<file path="config.mk">
export PLATFORM = asap7
export DESIGN_NAME = register_file
export DESIGN_NICKNAME = d
export VERILOG_FILES = /design/src/rtl/register_file.sv
export SDC_FILE = /design/constraint.sdc
export NUM_CORES = 2
export LEC_CHECK = 0
export BUFFER_PORTS_ARGS = -buffer_cell BUFx2_ASAP7_75t_R
export CORE_AREA = 2 2 33.1 64.2
export CORNER = BC
export DETAILED_ROUTE_END_ITERATION = 10
export DIE_AREA = 0 0 35.1 66.2
export GPL_ROUTABILITY_DRIVEN = 1
export PLACE_DENSITY = 0.71
export SLEW_MARGIN = 30
export SYNTH_ARGS = -nofsm -noshare
export SYNTH_HDL_FRONTEND = slang
export SYNTH_SLANG_ARGS = --single-unit
</file>
<file path="constraint.sdc">
# times in ps, capacitances in fF
create_clock -name clk -period 1955 [get_ports clk]
set_clock_uncertainty 20 [all_clocks]
set_input_delay 97.75 -clock clk [delete_from_list [all_inputs] [get_ports clk]]
set_output_delay 97.75 -clock clk [all_outputs]
set_load 5 [all_outputs]
</file>
<file path="src/rtl/register_file.sv">
// register_file: 2**ADDR_WIDTH x DATA_WIDTH general-purpose registers, two async reads, one sync write.
// Latency: reads are combinational (0 cycles); a write is visible right after its committing clk edge.
// Backpressure: none; there is no handshake, and every enabled write with a nonzero address is accepted.
//
// Ports:
//   clk, reset                  - single clock; asynchronous active-high clear of all registers
//   read1_address, data1_out    - read port 1 (address in, contents out)
//   read2_address, data2_out    - read port 2 (address in, contents out)
//   write_enable, write_address,
//   data_in                     - write port, sampled on the rising clk edge
//
// Optional build macro REGISTER_BYPASS_EN: when defined, a read port whose address matches an
// enabled nonzero write this cycle forwards data_in combinationally (write-before-read).
// Register 0 always reads zero, and writes to it are discarded.

module register_file #(
  parameter int DATA_WIDTH = 32,
  parameter int ADDR_WIDTH = 5
) (
  input  logic                  clk,
  input  logic                  reset,
  input  logic [ADDR_WIDTH-1:0] read1_address,
  input  logic [ADDR_WIDTH-1:0] read2_address,
  input  logic                  write_enable,
  input  logic [ADDR_WIDTH-1:0] write_address,
  input  logic [DATA_WIDTH-1:0] data_in,
  output logic [DATA_WIDTH-1:0] data1_out,
  output logic [DATA_WIDTH-1:0] data2_out
);

  localparam int NUM_REGS = 2 ** ADDR_WIDTH;

  logic [DATA_WIDTH-1:0] regs_q [NUM_REGS];
  logic [DATA_WIDTH-1:0] regs_d [NUM_REGS];

  // A write is only meaningful for a nonzero destination; entry 0 is pinned to zero.
  logic write_hit;
  assign write_hit = write_enable && (write_address != '0);

  always_comb begin
    for (int i = 0; i < NUM_REGS; i++) begin
      regs_d[i] = regs_q[i];
    end
    if (write_hit) begin
      regs_d[write_address] = data_in;
    end
    regs_d[0] = '0;
  end

  // Asynchronous reset wins over any write presented in the same cycle.
  always_ff @(posedge clk or posedge reset) begin
    if (reset) begin
      for (int i = 0; i < NUM_REGS; i++) begin
        regs_q[i] <= '0;
      end
    end else begin
      for (int i = 0; i < NUM_REGS; i++) begin
        regs_q[i] <= regs_d[i];
      end
    end
  end

`ifdef REGISTER_BYPASS_EN
  // Forward only when the write will actually commit: not in reset and not to register 0.
  logic fwd1;
  logic fwd2;
  assign fwd1 = write_hit && !reset && (read1_address == write_address);
  assign fwd2 = write_hit && !reset && (read2_address == write_address);
`endif

  always_comb begin
    data1_out = '0;
    if (read1_address != '0) begin
      data1_out = regs_q[read1_address];
    end
`ifdef REGISTER_BYPASS_EN
    if (fwd1) begin
      data1_out = data_in;
    end
`endif
  end

  always_comb begin
    data2_out = '0;
    if (read2_address != '0) begin
      data2_out = regs_q[read2_address];
    end
`ifdef REGISTER_BYPASS_EN
    if (fwd2) begin
      data2_out = data_in;
    end
`endif
  end

endmodule

</file>
==> out/metrics.cfg <==
[outcome]
status = finished with violations
failed_checks = max-slew violations

[critical_path]
endpoint_kind = output port
path_cells = BUFx2 -> AND2x2 -> BUFx3 -> BUFx16f -> OA211x2 -> AOI211x1 -> AOI221x1 -> AO31x2 -> BUFx2
path_buf_inv = 4
cp_slowest_cell = AND2x2
r2r_start = regs_q[408]$_DFFE_PP0P_
critPathLaunchType = input port
cp.required_ps = 1837
max_stage_delay_ps = 72
path_delay_family = buffers and inverters
arrival_ps = 559
r2r-end = regs_q[408]$_DFFE_PP0P_
cp_max_fo = 43
cp_common_cell = BUFx2
rr_worst_depth = 2
critical_path_class = in2out
r2r_slack_ps = 1834

[clock_network]
numCtsBuffers = 46
cts-root-buf = BUFx16f
clock_latency_ps = 81
post-cts-setup-buffers = 0
cts_tree = built
clkTransAtPathRegs_ps = 15
post_cts_resized = 0
cts_sinks = 992
htreeDepth = 2
clockBufferDepth = 3

[route]
routed_wirelength_mm = 28.7
vias = 72349
route.detailed.drc = 0
drtIter0Drc = 1801
via_per_inst = 9.05
ant_nets = 0
drtPass1Iterations = 5
post_drt_wl_per_cell_microns = 3.59

[placement]
place_hpwl_mm = 16.1
portBuffers = 113
dp_worst_setup_slack_ps = 1330
place_inst = 7895
gp_congestion = 0.586

[synthesis]
synth_ff_type = DFFASRHQNx1
synthXorXnorAreaFrac_pct = 0
synth_area_leaders = DFFASRHQNx1, NAND2x1, OA21x2
synthAdderAreaFrac_pct = 0
postSynthAreaPerCell_sq_um = 0.137
yosysMostFrequentCell = NAND2x1
synth-seq-cells = 992
syn_area_sq_um = 938
async_flop_share_pct = 100
synth-seq-area-share_pct = 40.1
synth_compound_area_share_pct = 33.6
synth_comb_area_leader = compound AO/OA/AOI/OAI gates
yosysTopAreaCell = DFFASRHQNx1
yosysWarnings = 1
ys_types = 26
synthCells = 6856
synthTopCellsByCount = NAND2x1, OA21x2, DFFASRHQNx1
synthDominantCellAreaShare_pct = 40.1
synth-simple-area-share_pct = 18.1

[global_routing]
grt_pass1_vias = 61907
grt_overflow_total = 0
grt_pass1_wl_mm = 40.3
grt_max_degree = 140
grt_usage_pct = 14.2

[power]
vdd_drop_max_mv = 1.80
power_uw = 2510
power.leakage_uw = 0.511
power_density_nw_per_um2 = 2530

[final_layout]
num_antenna_cells = 0
largestRegisters = regs_q x992
instances_no_fill = 7996
drive_gt1_share_pct = 33.7
regMostFlops = regs_q
final_net_count = 7438
syn_to_final_growth_pct = 5.67
largest_reg_flops = 992

[timing]
setup_violations = 0
fin_ws_ps = 1278
post-route-min-period_ps = 677
slew_violations = 61
tightest_slew_ps = 368
final.setup.tns_ps = 0
grt_setup_unrepaired = no
max_slew_margin_pct = -15.0
fmax_mhz = 1480
finalHoldViolCount = 0
layout_worst_path_cycle_share_pct = 34.6

[floorplanning]
die_area_sq_um = 2320
die_w_microns = 35.1
rows = 229
die_h_microns = 66.2
core_area_sq_um = 1920
start_util_pct = 49.0
pin_count = 114

[run]
cap_violations = 0

[worst_hold_path]
hold_path.class = in2async

[worst register-to-register path: cells and delay by family, from the launching register on]
family	cells	stage delay [ps]
compound gates	1	20
flops	1	54
simple gates	1	16
[through the flow]
| stage | hold WS, ps | utilization, % | area [sq um] |
|---|---|---|---|
| after floorplan | 26.9 | - | 982 |
| after global placement | 27.9 | 50.1 | 960 |
| after detailed placement | 27.7 | 50.2 | 962 |
| after CTS | 10.5 | 51.5 | 986 |
| after global routing | 1.23 | 51.7 | 992 |
| final | 7.88 | 51.7 | 992 |
[cell usage in the layout, fill, tap and decap left out, types with 64 or more instances in the layout]
cell	n
OA211x2	768
OAI21x1	128
TIEHIx1	992
AOI221x1	64
AO31x2	64
DFFASRHQNx1	992
AND3x1	67
OA221x2	64
AOI211x1	64
BUFx2	111
BUFx3	67
AO21x1	480
NAND2x1	1481
INVx1	456
AND2x2	134
OA21x2	1120
OR4x1	128
NOR2x1	64
[worst max-delay path by stage]
stage                     slack, ps        startpoint                    end  cells after the start
after global placement         1294  read2_address[2]          data2_out[24]                      8
after floorplan                 876             reset  regs_q[0]$_DFFE_PP0P_                      1
after CTS                      1331  read2_address[2]          data2_out[24]                      9
after detailed placement       1330  read2_address[2]          data2_out[24]                      9
after global routing           1290  read2_address[2]          data2_out[24]                      9
final                          1278  read2_address[2]          data2_out[24]                      9
[cells by family after synthesis]
kind of cell	count (synthesis)
AOI/OAI and AO/OA	2752
buffers and inverters	1199
DFF	992
other	1
and+or+nand+nor	1912
[layer usage]
layer,wire [microns],track usage (%)
M2,8310,30.0
M3,15400,32.4
M4,4130,3.30
M5,808,2.62
M6,6,0
M7,0,0
[timing repair]
item | 4_1_cts | 5_1_grt
endpoints found under the setup margin | 0 | 0
hold endpoints to repair | 0 | 1
hold buffers | 0 | 1
[power by group]
| part | internal, uW | switching [uW] |
|---|---|---|
| combinational | 439 | 378 |
| clock | 353 | 282 |
| sequential | 919 | 137 |
[layout make-up]
cell class | instances | area, sq um
Clock inverter | 21 | 1.79
Fill cell | 9677 | 925
Sequential cell | 992 | 376
Tie cell | 992 | 43.4
Tap cell | 573 | 16.7
Multi-Input combinational cell | 4664 | 485
Inverter | 463 | 20.4
Timing Repair Buffer | 229 | 25.5
Clock buffer | 62 | 22.6
(Power assumes the default switching activity.)
